[src/rtl/serial_add_ctrl.sv]
// serial_add_ctrl: bit-serial add/subtract sequencer driving an external
// single-bit full adder. One result bit is produced per clock, LSB first,
// so a WIDTH-bit add or subtract takes WIDTH cycles. Subtraction is done
// as A + ~B + 1 by inverting B on accept and seeding the carry with 1.
module serial_add_ctrl #(
  parameter int WIDTH = 32
) (
  input  logic             clk_i,
  input  logic             rst_n_i,
  // request channel
  input  logic             req_valid_i,
  output logic             req_ready_o,
  input  logic [WIDTH-1:0] req_a_i,
  input  logic [WIDTH-1:0] req_b_i,
  input  logic             req_sub_i,
  // response channel
  output logic             rsp_valid_o,
  input  logic             rsp_ready_i,
  output logic [WIDTH-1:0] rsp_sum_o,
  output logic             rsp_cout_o,
  output logic             rsp_ovf_o,
  output logic             rsp_zero_o,
  // external full-adder cell
  output logic             fa_a_o,
  output logic             fa_b_o,
  output logic             fa_cin_o,
  input  logic             fa_sum_i,
  input  logic             fa_cout_i
);

  // One extra bit so the counter can never wrap before reaching WIDTH-1.
  localparam int CW = $clog2(WIDTH) + 1;

  typedef enum logic [1:0] {
    IDLE = 2'd0,
    RUN  = 2'd1,
    DONE = 2'd2
  } state_e;

  state_e           state_q;
  logic [WIDTH-1:0] a_sh_q;
  logic [WIDTH-1:0] b_sh_q;
  logic [WIDTH-1:0] sum_sh_q;
  logic             carry_q;
  logic [CW-1:0]    cnt_q;

  logic [WIDTH-1:0] rsp_sum_q;
  logic             rsp_cout_q;
  logic             rsp_ovf_q;
  logic             rsp_zero_q;

  // Sum register as it will look after the current shift; on the last RUN
  // cycle this is the complete result (new MSB from the adder this cycle).
  logic [WIDTH-1:0] sum_sh_d;
  logic             last_bit;

  assign sum_sh_d = {fa_sum_i, sum_sh_q[WIDTH-1:1]};
  assign last_bit = (cnt_q == CW'(WIDTH - 1));

  // Sequencer: accept, shift one bit per cycle through the adder, then hold
  // the registered result until the consumer takes it.
  always_ff @(posedge clk_i or negedge rst_n_i) begin
    if (!rst_n_i) begin
      state_q    <= IDLE;
      a_sh_q     <= '0;
      b_sh_q     <= '0;
      sum_sh_q   <= '0;
      carry_q    <= 1'b0;
      cnt_q      <= '0;
      rsp_sum_q  <= '0;
      rsp_cout_q <= 1'b0;
      rsp_ovf_q  <= 1'b0;
      rsp_zero_q <= 1'b0;
    end else begin
      case (state_q)
        IDLE: begin
          if (req_valid_i) begin
            a_sh_q   <= req_a_i;
            b_sh_q   <= req_sub_i ? ~req_b_i : req_b_i;
            sum_sh_q <= '0;
            carry_q  <= req_sub_i;
            cnt_q    <= '0;
            state_q  <= RUN;
          end
        end
        RUN: begin
          sum_sh_q <= sum_sh_d;
          a_sh_q   <= a_sh_q >> 1;
          b_sh_q   <= b_sh_q >> 1;
          carry_q  <= fa_cout_i;
          cnt_q    <= cnt_q + 1'b1;
          if (last_bit) begin
            rsp_sum_q  <= sum_sh_d;
            rsp_cout_q <= fa_cout_i;
            // carry_q is still the carry into the MSB at this point
            rsp_ovf_q  <= carry_q ^ fa_cout_i;
            rsp_zero_q <= (sum_sh_d == '0);
            state_q    <= DONE;
          end
        end
        DONE: begin
          if (rsp_ready_i) begin
            state_q <= IDLE;
          end
        end
        default: state_q <= IDLE;
      endcase
    end
  end

  assign req_ready_o = (state_q == IDLE);
  assign rsp_valid_o = (state_q == DONE);

  assign rsp_sum_o  = rsp_sum_q;
  assign rsp_cout_o = rsp_cout_q;
  assign rsp_ovf_o  = rsp_ovf_q;
  assign rsp_zero_o = rsp_zero_q;

  // The adder inputs are only live while a bit is being computed.
  assign fa_a_o   = (state_q == RUN) & a_sh_q[0];
  assign fa_b_o   = (state_q == RUN) & b_sh_q[0];
  assign fa_cin_o = (state_q == RUN) & carry_q;

endmodule
[config.mk]
export PLATFORM = asap7
export DESIGN_NAME = serial_add_ctrl
export DESIGN_NICKNAME = d
export VERILOG_FILES = /design/src/rtl/serial_add_ctrl.sv
export SDC_FILE = /design/constraint.sdc
export NUM_CORES = 1
export LEC_CHECK = 0
export BUFFER_PORTS_ARGS = -buffer_cell BUFx4_ASAP7_75t_R
export CORE_MARGIN = 1.5
export CORE_UTILIZATION = 40
export CORNER = WC
export CTS_CLUSTER_SIZE = 28
export DETAILED_ROUTE_END_ITERATION = 8
export PLACE_DENSITY_LB_ADDON = 0.25
export SYNTH_ARGS = -nofsm -noshare
export SYNTH_HDL_FRONTEND = slang
export SYNTH_SLANG_ARGS = --single-unit
[constraint.sdc]
# times in ps, capacitances in fF
create_clock -name clk_i -period 340 [get_ports clk_i]
set_input_delay 34 -clock clk_i [delete_from_list [all_inputs] [get_ports clk_i]]
set_output_delay 34 -clock clk_i [all_outputs]
set_load 1 [all_outputs]
==> reports/results.txt, run 1 <==
status: complete, but fails checks
failing checks: negative setup slack
DIE HEIGHT: 18.9 um
MaxCap Viol Count: 0
HP Start: req_a_i[18]
row cnt: 58
Hold Path Class: input port to flop
CTS sink count: 139
first-pass GRT wire length: 3650 um
reg2reg start: state_q[0]
CP top delay family: buffers and inverters
share of cells above drive strength 1: 43.4%
unrepaired setup endpoints after global routing: yes
crit path buf inv count: 4
worst hold path cell count: 5
setup violators final: 144
CTS Buffer Depth: 2
Cells after Synth: 640
Worst Setup Start Kind: flop
total track usage: 7.80%
Slowest cell on crit path: DFFASRHQNx1
Crit path required time: 306 ps
Syn. warnings: 1
Pleak: 1730 nW
Antenna Cells: 0
CTS clk-pin slew, worst paths: 23 ps
critical path depth in cells: 5
Avg WL per Cell: 1.97 um
chip width: 18.9 um
area share of fa/ha/maj cells after synthesis: 0%
top cells by count, synth: DFFASRHQNx1, INVx1, BUFx2
R2R Path End: cnt_q[3]
largest family of logic cells by synthesized area: compound AO/OA/AOI/OAI gates
CP Capture Type: output port
worst-path maximum fanout: 4
via count: 7642
worst slack at placement: -17.5 ps
critical-path cell list: BUFx3 > BUFx6f > AND2x4 > BUFx6f > BUFx6f
Yosys reg bits: 139
IO Count: 111
vias in the first global route: 7031
Synth area leaders: DFFASRHQNx1, XOR2x2, INVx1
R2R depth: 7
xor-xnor portion of the synthesized cell area: 5.40%
CP arrival: 389 ps
worst skew pair latency: 125 ps
drt first pass iters: 4
Post-DP HPWL: 1480 um
Initial Util: 40.6%
post-detailed-route count of antenna-violating nets: 0
CTS tree: done
crit path time final: 423 ps
post-synthesis simple-gate area fraction: 12.3%
H-tree depth: 4
final hold vios: 0
Area Growth Syn to Fin: 43.3%
port bufs: 110
compound-gate portion of the synthesized area: 21.2%
routed wl M4: 236 um
sequential area share after synthesis: 52.2%
period utilisation layout: 124%
die area: 357 um^2
fmax: 2360 MHz
peak supply drop: 5.28 mV
Routed M2 length: 858 um
Yosys top cell by area: DFFASRHQNx1
vias per inst: 6.54
Top FF cell, synth: DFFASRHQNx1
most frequent cell after synthesis: DFFASRHQNx1
hold path endpoint: a_sh_q[18]
Netlist cell types: 29
TritonCTS buffer count: 17
post-layout util: 58.2%
M3 Wirelength: 1140 um
Final Routed Wirelength: 2300 um
iteration-0 DRC count of the detailed router: 185
nets: 1111
final worst slack: -83.0 ps
Overflow after GRT: 0
Setup Skew: 9.88 ps
Setup CP Type: flop to output port
PwrDens: 13600 nW/um^2
core area: 249 um^2
Synth top area share: 52.2%
Fill cells: 1252
Least-Margin Pin Slew: 202 ps
CP most frequent cell: BUFx6f
fraction of registers with async set/reset: 100%
Slew Limit Headroom: 36.7%
Synth Cell Area: 101 um^2
GP Congestion: 0.536
Max stage delay on crit path: 109 ps
largest net degree at the start of global routing: 37
Synth Area per Inst: 0.158 um^2
Worst R2R Setup Slack: -69 ps
DRC errors left: 0
Slew Limit Fails: 0
clock root buffer: BUFx4
==> how the worst max path moves through the flow <==
stage	startpoint	endpoint	slack [ps]
2_1_floorplan	state_q[0]	rsp_zero_o	-14
3_3_place_gp	state_q[0]	b_sh_q[12]	-16
3_5_place_dp	state_q[0]	rsp_sum_o[8]	-17
4_1_cts	state_q[0]	req_ready_o	-82
5_1_grt	state_q[0]	req_ready_o	-94
6_report	state_q[0]	req_ready_o	-83
==> repair_timing <==
item | CTS | global route
hold buffers | 42 | 8
pin swaps | 12 | 10
endpoints found under the hold margin | 167 | 8
gates resized for setup | 138 | 35
setup buffers | 32 | 8
setup endpoints to repair | 139 | 144
cloned | 21 | 2
==> power by group <==
part           internal, W  switching [W]  total, W
sequential        0.000580      0.0000853  0.000665
clock             0.000216       0.000150  0.000366
combinational     0.000537       0.000399  0.000937
total              0.00133       0.000634   0.00197
==> stage by stage <==
| stage | instance area (um^2) | TNS [ps] | hold slack, ps | power, W | instances |
|---|---|---|---|---|---|
| floorplan | 107 | -549 | 5.75 | 0.00124 | 778 |
| global placement | 125 | -1288 | 43.1 | 0.00146 | 1031 |
| detailed placement | 125 | -1625 | 41.5 | 0.00146 | 1031 |
| CTS | 143 | -6688 | 1.67 | 0.00196 | 1156 |
| global route | 145 | -7319 | 0.317 | 0.00204 | 1168 |
| finish | 145 | -6349 | 4.42 | 0.00197 | 1168 |
==> cell families after synthesis <==
group,count (synthesis)
DFF,139
xor gates and xnor gates,34
and+or+nand+nor,132
other,1
AOI/OAI and AO/OA,175
buffers and inverters,159
==> worst reg2reg max path, stage by stage, from the launching register on <==
cell,delay (ps)
DFFASRHQNx1,109
BUFx3,50
BUFx2,34
BUFx3,26
OR4x1,76
BUFx3,40
NOR2x1,14
AO21x1,28
==> cell usage in the layout, fill, tap and decap left out, drive strengths merged <==
master	n
AOI21	31
NOR2	5
OR4	2
BUF	319
XNOR2	1
AND4	38
OAI21	3
AND3	6
AO32	1
OR3	32
OA211	32
AO21	10
OAI22	31
AO221	31
NAND2	35
NOR3	1
OA21	35
INV	113
AO22	1
AND5	4
AND2	7
TIEHI	139
DFFASRHQN	139
OR2	3
XOR2	33
==> sequential cells by signal, summed over array words and instances, names as in the netlist <==
| signal | flops |
|---|---|
| rsp_zero_o | 1 |
| b_sh_q | 32 |
| carry_q | 1 |
| cnt_q | 6 |
| rsp_sum_o | 32 |
| rsp_ovf_o | 1 |
| state_q | 2 |
| sum_sh_q | 31 |
| rsp_cout_o | 1 |
| a_sh_q | 32 |
==> metal layers <==
layer  global-route usage (%)  vias to the layer above  share of wire (%)
M7                          0                        -                  0
M6                          0                        0                  0
M5                       2.05                        0                2.7
M4                       2.52                       60                 10
M3                       15.4                      443                 50
M2                       18.3                     4273                 37
M1                          -                     2866                  -
==> layout make-up <==
cell class	count	area (um^2)	share of cell area, %
Sequential cell	139	52.7	36.4
Multi-Input combinational cell	342	40.8	28.2
Timing Repair Buffer	296	32.0	22.1
Tie cell	139	6.08	4.20
Inverter	105	4.64	3.20
Clock buffer	23	4.37	3.02
Tap cell	116	3.38	2.34
Clock inverter	8	0.700	0.484
(Power assumes the default switching activity.)
==> run 2: changes to the inputs <==
--- a/config.mk
+++ b/config.mk
@@ -7,7 +7,7 @@
 export LEC_CHECK = 0
 export BUFFER_PORTS_ARGS = -buffer_cell BUFx4_ASAP7_75t_R
 export CORE_MARGIN = 1.5
-export CORE_UTILIZATION = 40
+export CORE_UTILIZATION = 52
 export CORNER = WC
 export CTS_CLUSTER_SIZE = 28
 export DETAILED_ROUTE_END_ITERATION = 8
==> run 2 against run 1 <==
The run still ends with negative setup slack unresolved. Core utilization is 19 points higher. Clock skew is 1.9 ps lower. Non-clock buffer count is 7 lower. Register-to-register slack better by 7 ps. Sequential share of layout area is 0.65 points lower. Final area is 1.8% higher. Sequential power is 2% higher. First-iteration DRC count is 56% higher. Worst hold slack better by 0.45 ps. Total power is 3.0% higher. Count of clock-buffer cells in the layout is 2 lower. Largest cell class unchanged.
==> reports/results.txt, run 2 (synthesized netlist as in run 1, its figures left out) <==
status: complete, but fails checks
failing checks: negative setup slack
M2 GRT Util: 23.8% (+5.5 points)
peak supply drop: 4.74 mV (-10%)
Final Routed Wirelength: 2610 um (+13%)
TritonCTS buffer count: 17 (unchanged)
DIE HEIGHT: 16.9 um (-10%)
CTS sink count: 139 (unchanged)
Setup Skew: 7.96 ps (-1.92 ps)
period utilisation layout: 123% (-1.2 points)
largest net degree at the start of global routing: 45 (+22%)
Initial Util: 52.8% (+12 points)
fmax: 2390 MHz (+0.99%)
Fill cells: 759 (-39%)
GRT M3 Usage: 21.9% (+6.6 points)
Worst Setup Start Kind: flop
worst skew pair latency: 124 ps (about the same)
row cnt: 51 (-12%)
Pleak: 1810 nW (+4.7%)
H-tree depth: 4 (unchanged)
PwrDens: 13800 nW/um^2 (+1.1%)
final hold vios: 0 (unchanged)
GP Congestion: 0.561 (+4.7%)
vias per inst: 7.17 (+9.6%)
Combinational Power Share: 48.5% (+0.9 points)
Slew Limit Headroom: 48.5% (+12 points)
final worst slack: -78.8 ps (+4.15 ps)
Slowest cell on crit path: DFFASRHQNx1
P_int: 0.00134 W (+0.83%)
clock root buffer: BUFx4
via count: 8274 (+8.3%)
Hold Path Class: input port to flop
crit path time final: 419 ps (-4.15 ps)
Setup CP Type: flop to output port
nets: 1110 (-0.090%)
Avg WL per Cell: 2.26 um (+15%)
share of cells above drive strength 1: 44.7% (+1.2 points)
CP Capture Type: output port
Antenna Cells: 0 (unchanged)
Least-Margin Pin Slew: 165 ps (-37.8 ps)
CTS clk-pin slew, worst paths: 23 ps (about the same)
IO Count: 111 (unchanged)
Overflow after GRT: 0 (unchanged)
unrepaired setup endpoints after global routing: yes
Sw Share: 33.6% (+1.4 points)
clock share of power: 18.2% (-0.4 points)
Max stage delay on crit path: 108 ps (about the same)
Seq pwr share: 33.3% (-0.5 points)
DRC errors left: 0 (unchanged)
Area Growth Syn to Fin: 45.9%
core area: 191 um^2 (-23%)
iteration-0 DRC count of the detailed router: 288 (+56%)
MaxCap Viol Count: 0 (unchanged)
critical-path cell list: INVx2 > BUFx6f > BUFx6f > AND3x4 > BUFx6f
Post-DP HPWL: 1450 um (-2.3%)
total track usage: 10.6% (+2.8 points)
drt first pass iters: 4 (unchanged)
first-pass GRT wire length: 3910 um (+7.2%)
vias in the first global route: 7596 (+8.0%)
switching pwr: 0.000682 W (+7.4%)
most frequent cells in the layout: DFFASRHQNx1, TIEHIx1, BUFx4
Worst R2R Setup Slack: -61 ps (+7 ps)
post-layout util: 77.1% (+19 points)
setup violators final: 144 (unchanged)
busiest grt layer: M2
Final Power: 0.00203 W (+3.0%)
dpl cells: 1007 (-2.3%)
Finished Layout Cells: 1154 (-1.2%)
CTS tree: done
CP most frequent cell: BUFx6f
chip width: 16.9 um (-10%)
CP arrival: 385 ps (-4 ps)
die area: 287 um^2 (-20%)
post-detailed-route count of antenna-violating nets: 0 (unchanged)
M4 GRT Util: 2.93% (+0.42 points)
Slew Limit Fails: 0 (unchanged)
worst hold slack: 4.87 ps (+0.446 ps)
port bufs: 110 (unchanged)
Crit path required time: 306 ps (about the same)
CTS Buffer Depth: 2 (unchanged)
worst-path maximum fanout: 3 (-1)
==> run 2: cell count changes in the layout (fill, tap and decap cells not counted), moves of 2 or more <==
cell	change
BUFx2	-14
NAND2x1	-13
NAND2x2	+13
BUFx12f	+8
OA21x2	+5
BUFx4f	-4
BUFx5	-3
INVx3	+3
BUFx6f	+2
CKINVDCx5p33	+2
INVx4	-2
==> run 2: worst paths after layout <==
check | startpoint | to | cells past startpoint
min in group asynchronous | rst_n_i | b_sh_q[19] | 5
min | req_a_i[13] | a_sh_q[13] | 5
min reg2reg | a_sh_q[13] | a_sh_q[13] | 1
max reg2reg | state_q[0] | b_sh_q[10] | 8
max | state_q[0] | fa_b_o | 5
max in group asynchronous | rst_n_i | rsp_sum_o[3] | 5
==> run 2: worst max-delay path, delay by kind of cell (launching register included) <==
family	cells	cell delay, ps
buf+inv	4	112
flops	1	108
simple gates	1	39
==> run 2: timing repair <==
action,in CTS,in global routing
setup buffers,27,17
endpoints found under the hold margin,160,5
setup endpoints to repair,135,144
hold buffers,45,5
pin swaps,44,50
gates cloned,26,6
==> run 2: layer usage <==
metal  share of wire [%]  vias to the layer above  wire length, um
M1                     -                     2879                -
M2                    30                     4474              775
M3                    52                      823             1360
M4                    14                       96              372
M5                   3.7                        2               97
M6                     0                        0                0
M7                     0                        -                0
==> run 2: final cells by class <==
type	count	area [um^2]	area share, %
sequential	139	52.7	35.8
multi-input combinational	348	42.4	28.8
timing repair buffer	289	33.0	22.4
tie	139	6.08	4.13
inverter	105	4.64	3.15
clock buffer	21	4.13	2.80
tap	102	2.97	2.02
clock inverter	11	1.40	0.950
==> run 2: power groups by stage <==
stage / sequential, W / combinational [W] / clock (W)
2_1_floorplan: 0.000694 / 0.000548 / 0
3_3_place_gp: 0.000673 / 0.000764 / 0
3_5_place_dp: 0.000675 / 0.000778 / 0
4_1_cts: 0.000670 / 0.000912 / 0.000367
5_1_grt: 0.000682 / 0.00102 / 0.000383
6_report: 0.000675 / 0.000984 / 0.000368
==> run 2: per-stage QoR <==
step           setup WS [ps]  instance area [um^2]  TNS (ps)
4_1_cts                -79.7                   143     -5694
5_1_grt                -93.7                   147     -7522
2_1_floorplan          -14.4                   107      -549
3_3_place_gp           -22.5                   124     -1814
6_report               -78.8                   147     -6774
3_5_place_dp           -25.7                   124     -2296
==> run 3: changes to the inputs <==
--- a/config.mk
+++ b/config.mk
@@ -12,6 +12,7 @@
 export CTS_CLUSTER_SIZE = 28
 export DETAILED_ROUTE_END_ITERATION = 8
 export PLACE_DENSITY_LB_ADDON = 0.25
+export SETUP_SLACK_MARGIN = 30.0
 export SYNTH_ARGS = -nofsm -noshare
 export SYNTH_HDL_FRONTEND = slang
 export SYNTH_SLANG_ARGS = --single-unit
==> run 3 against run 2 <==
The flow still finishes with violations (negative setup slack). Sequential power decreased by 0.9%. Cell count increased by 0.95%. Combinational power increased by 1%. Critical endpoint is now cnt_q[4].
==> reports/results.txt, run 3 (synthesized netlist as in run 1, its figures left out) <==
status: complete, but fails checks
failing checks: negative setup slack
Worst Setup SP: state_q[0]
Fill cells: 827 (+9.0%)
post-layout util: 76.3% (-0.78 points)
H-tree depth: 4 (unchanged)
Overflow after GRT: 0 (unchanged)
unrepaired setup endpoints after global routing: yes
CTS clk-pin slew, worst paths: 23 ps (about the same)
core area: 191 um^2 (unchanged)
largest net degree at the start of global routing: 47 (+4.4%)
share of cells above drive strength 1: 43.7% (-1.0 points)
GP Congestion: 0.547 (-2.7%)
CP Capture Type: flop
Antenna Cells: 0 (unchanged)
CP arrival: 510 ps (+125 ps)
vias in the first global route: 7164 (-5.7%)
Worst Setup Start Kind: flop
port bufs: 110 (unchanged)
Worst R2R Setup Slack: -81 ps (-20 ps)
critical-path cell list: BUFx3 > BUFx3 > BUFx2 > OR4x1 > BUFx6f > OAI21x1 > AND3x1
reg2reg start: state_q[0]
Least-Margin Pin Slew: 127 ps (-37.9 ps)
Setup Skew: 10.8 ps (+2.82 ps)
Finished Layout Cells: 1165 (+0.95%)
vias per inst: 6.90 (-3.8%)
setup violators final: 113 (-22%)
die area: 287 um^2 (unchanged)
Slew Limit Fails: 0 (unchanged)
Final Routed Wirelength: 2450 um (-6.0%)
most frequent cells in the layout: DFFASRHQNx1, TIEHIx1, BUFx2
PwrDens: 14000 nW/um^2 (+2.0%)
via count: 8038 (-2.9%)
Setup CP Type: flop to flop
Slowest cell on crit path: DFFASRHQNx1
total track usage: 9.60% (-0.96 points)
post-detailed-route count of antenna-violating nets: 0 (unchanged)
R2R depth: 7 (-1)
CTS Buffer Depth: 2 (unchanged)
Max stage delay on crit path: 105 ps (-3 ps)
Area Growth Syn to Fin: 44.4%
Post-DP HPWL: 1410 um (-2.4%)
peak supply drop: 4.69 mV (-1.0%)
Pleak: 1770 nW (-2.1%)
clock root buffer: BUFx4
worst skew pair latency: 126 ps (+2 ps)
TritonCTS buffer count: 17 (unchanged)
Hold Path Class: input port to flop
MaxCap Viol Count: 0 (unchanged)
nets: 1121 (+0.99%)
period utilisation layout: 124% (+0.66 points)
CTS sink count: 139 (unchanged)
final hold vios: 0 (unchanged)
Avg WL per Cell: 2.10 um (-6.9%)
IO Count: 111 (unchanged)
worst-path maximum fanout: 4 (+1)
chip width: 16.9 um (unchanged)
DIE HEIGHT: 16.9 um (unchanged)
drt first pass iters: 4 (unchanged)
CP most frequent cell: BUFx3
iteration-0 DRC count of the detailed router: 224 (-22%)
R2R Path End: cnt_q[4]
row cnt: 51 (unchanged)
fmax: 2370 MHz (-0.53%)
first-pass GRT wire length: 3580 um (-8.5%)
Crit path required time: 429 ps (+123 ps)
final worst slack: -81.1 ps (-2.25 ps)
Slew Limit Headroom: 60.4% (+12 points)
crit path time final: 421 ps (+2.25 ps)
CTS tree: done
CP endpoint: cnt_q[4]
DRC errors left: 0 (unchanged)
dpl cells: 1003 (-0.40%)
Initial Util: 52.8% (unchanged)
run 3: final cells by class:
type                       instances  area, um^2  area share [%]
clock inverter                     7       0.612           0.420
tie                              139        6.08            4.17
clock buffer                      25        4.75            3.26
sequential                       139        52.7            36.1
inverter                         105        4.72            3.24
tap                              102        2.97            2.04
multi-input combinational        345        40.4            27.7
timing repair buffer             303        33.6            23.0
run 3: critical path: cells and delay by family (launching register included):
| family | cells | cell delay, ps |
|---|---|---|
| DFF | 1 | 105 |
| buffers and inverters | 4 | 153 |
| and+or+nand+nor | 2 | 111 |
| AOI/OAI and AO/OA | 1 | 17 |
run 3: power by group:
part	switching [W]	leakage, nW	internal (W)
clock	0.000150	106	0.000232
sequential	0.0000890	300	0.000580
combinational	0.000424	1370	0.000569
total	0.000663	1770	0.00138
run 3: per-layer routing:
layer / wire (um) / track usage [%] / up-vias
M6: 0 / 0 / 0
M2: 772 / 21.4 / 4370
M5: 86 / 2.56 / 2
M4: 326 / 3.14 / 91
M3: 1260 / 19.9 / 682
M1: - / - / 2893
M7: 0 / 0 / -
run 3: worst min path at each step:
stage | start | endpoint | slack, ps | cells past startpoint
final | req_a_i[9] | a_sh_q[9] | 1 | 5
after global routing | req_a_i[14] | a_sh_q[14] | -2 | 5
after CTS | req_b_i[31] | b_sh_q[31] | 1 | 4
after detailed placement | rst_n_i | rsp_sum_o[22] | 52 | 1
after global placement | rst_n_i | rsp_sum_o[22] | 52 | 1
after floorplan | rst_n_i | a_sh_q[0] | 6 | 0
run 3: what timing repair did:
item	in CTS	in global routing
hold buffers	43	1
hold endpoints to repair	114	1
pin swaps	24	38
setup endpoints to repair	150	179
gates cloned	12	12
setup buffers	25	37
run 3: stage by stage:
stage | total power [W] | setup slack (ps) | instance area, um^2 | setup TNS, ps | hold WS (ps)
finish | 0.00205 | -81.1 | 146 | -5655 | 1.42
global route | 0.00211 | -90.4 | 146 | -6390 | -1.70
CTS | 0.00192 | -73.4 | 138 | -5390 | 1.31
detailed placement | 0.00145 | -48.9 | 123 | -4280 | 52.3
global placement | 0.00143 | -39.8 | 123 | -3654 | 51.8
floorplan | 0.00126 | -14.4 | 108 | -548 | 5.75
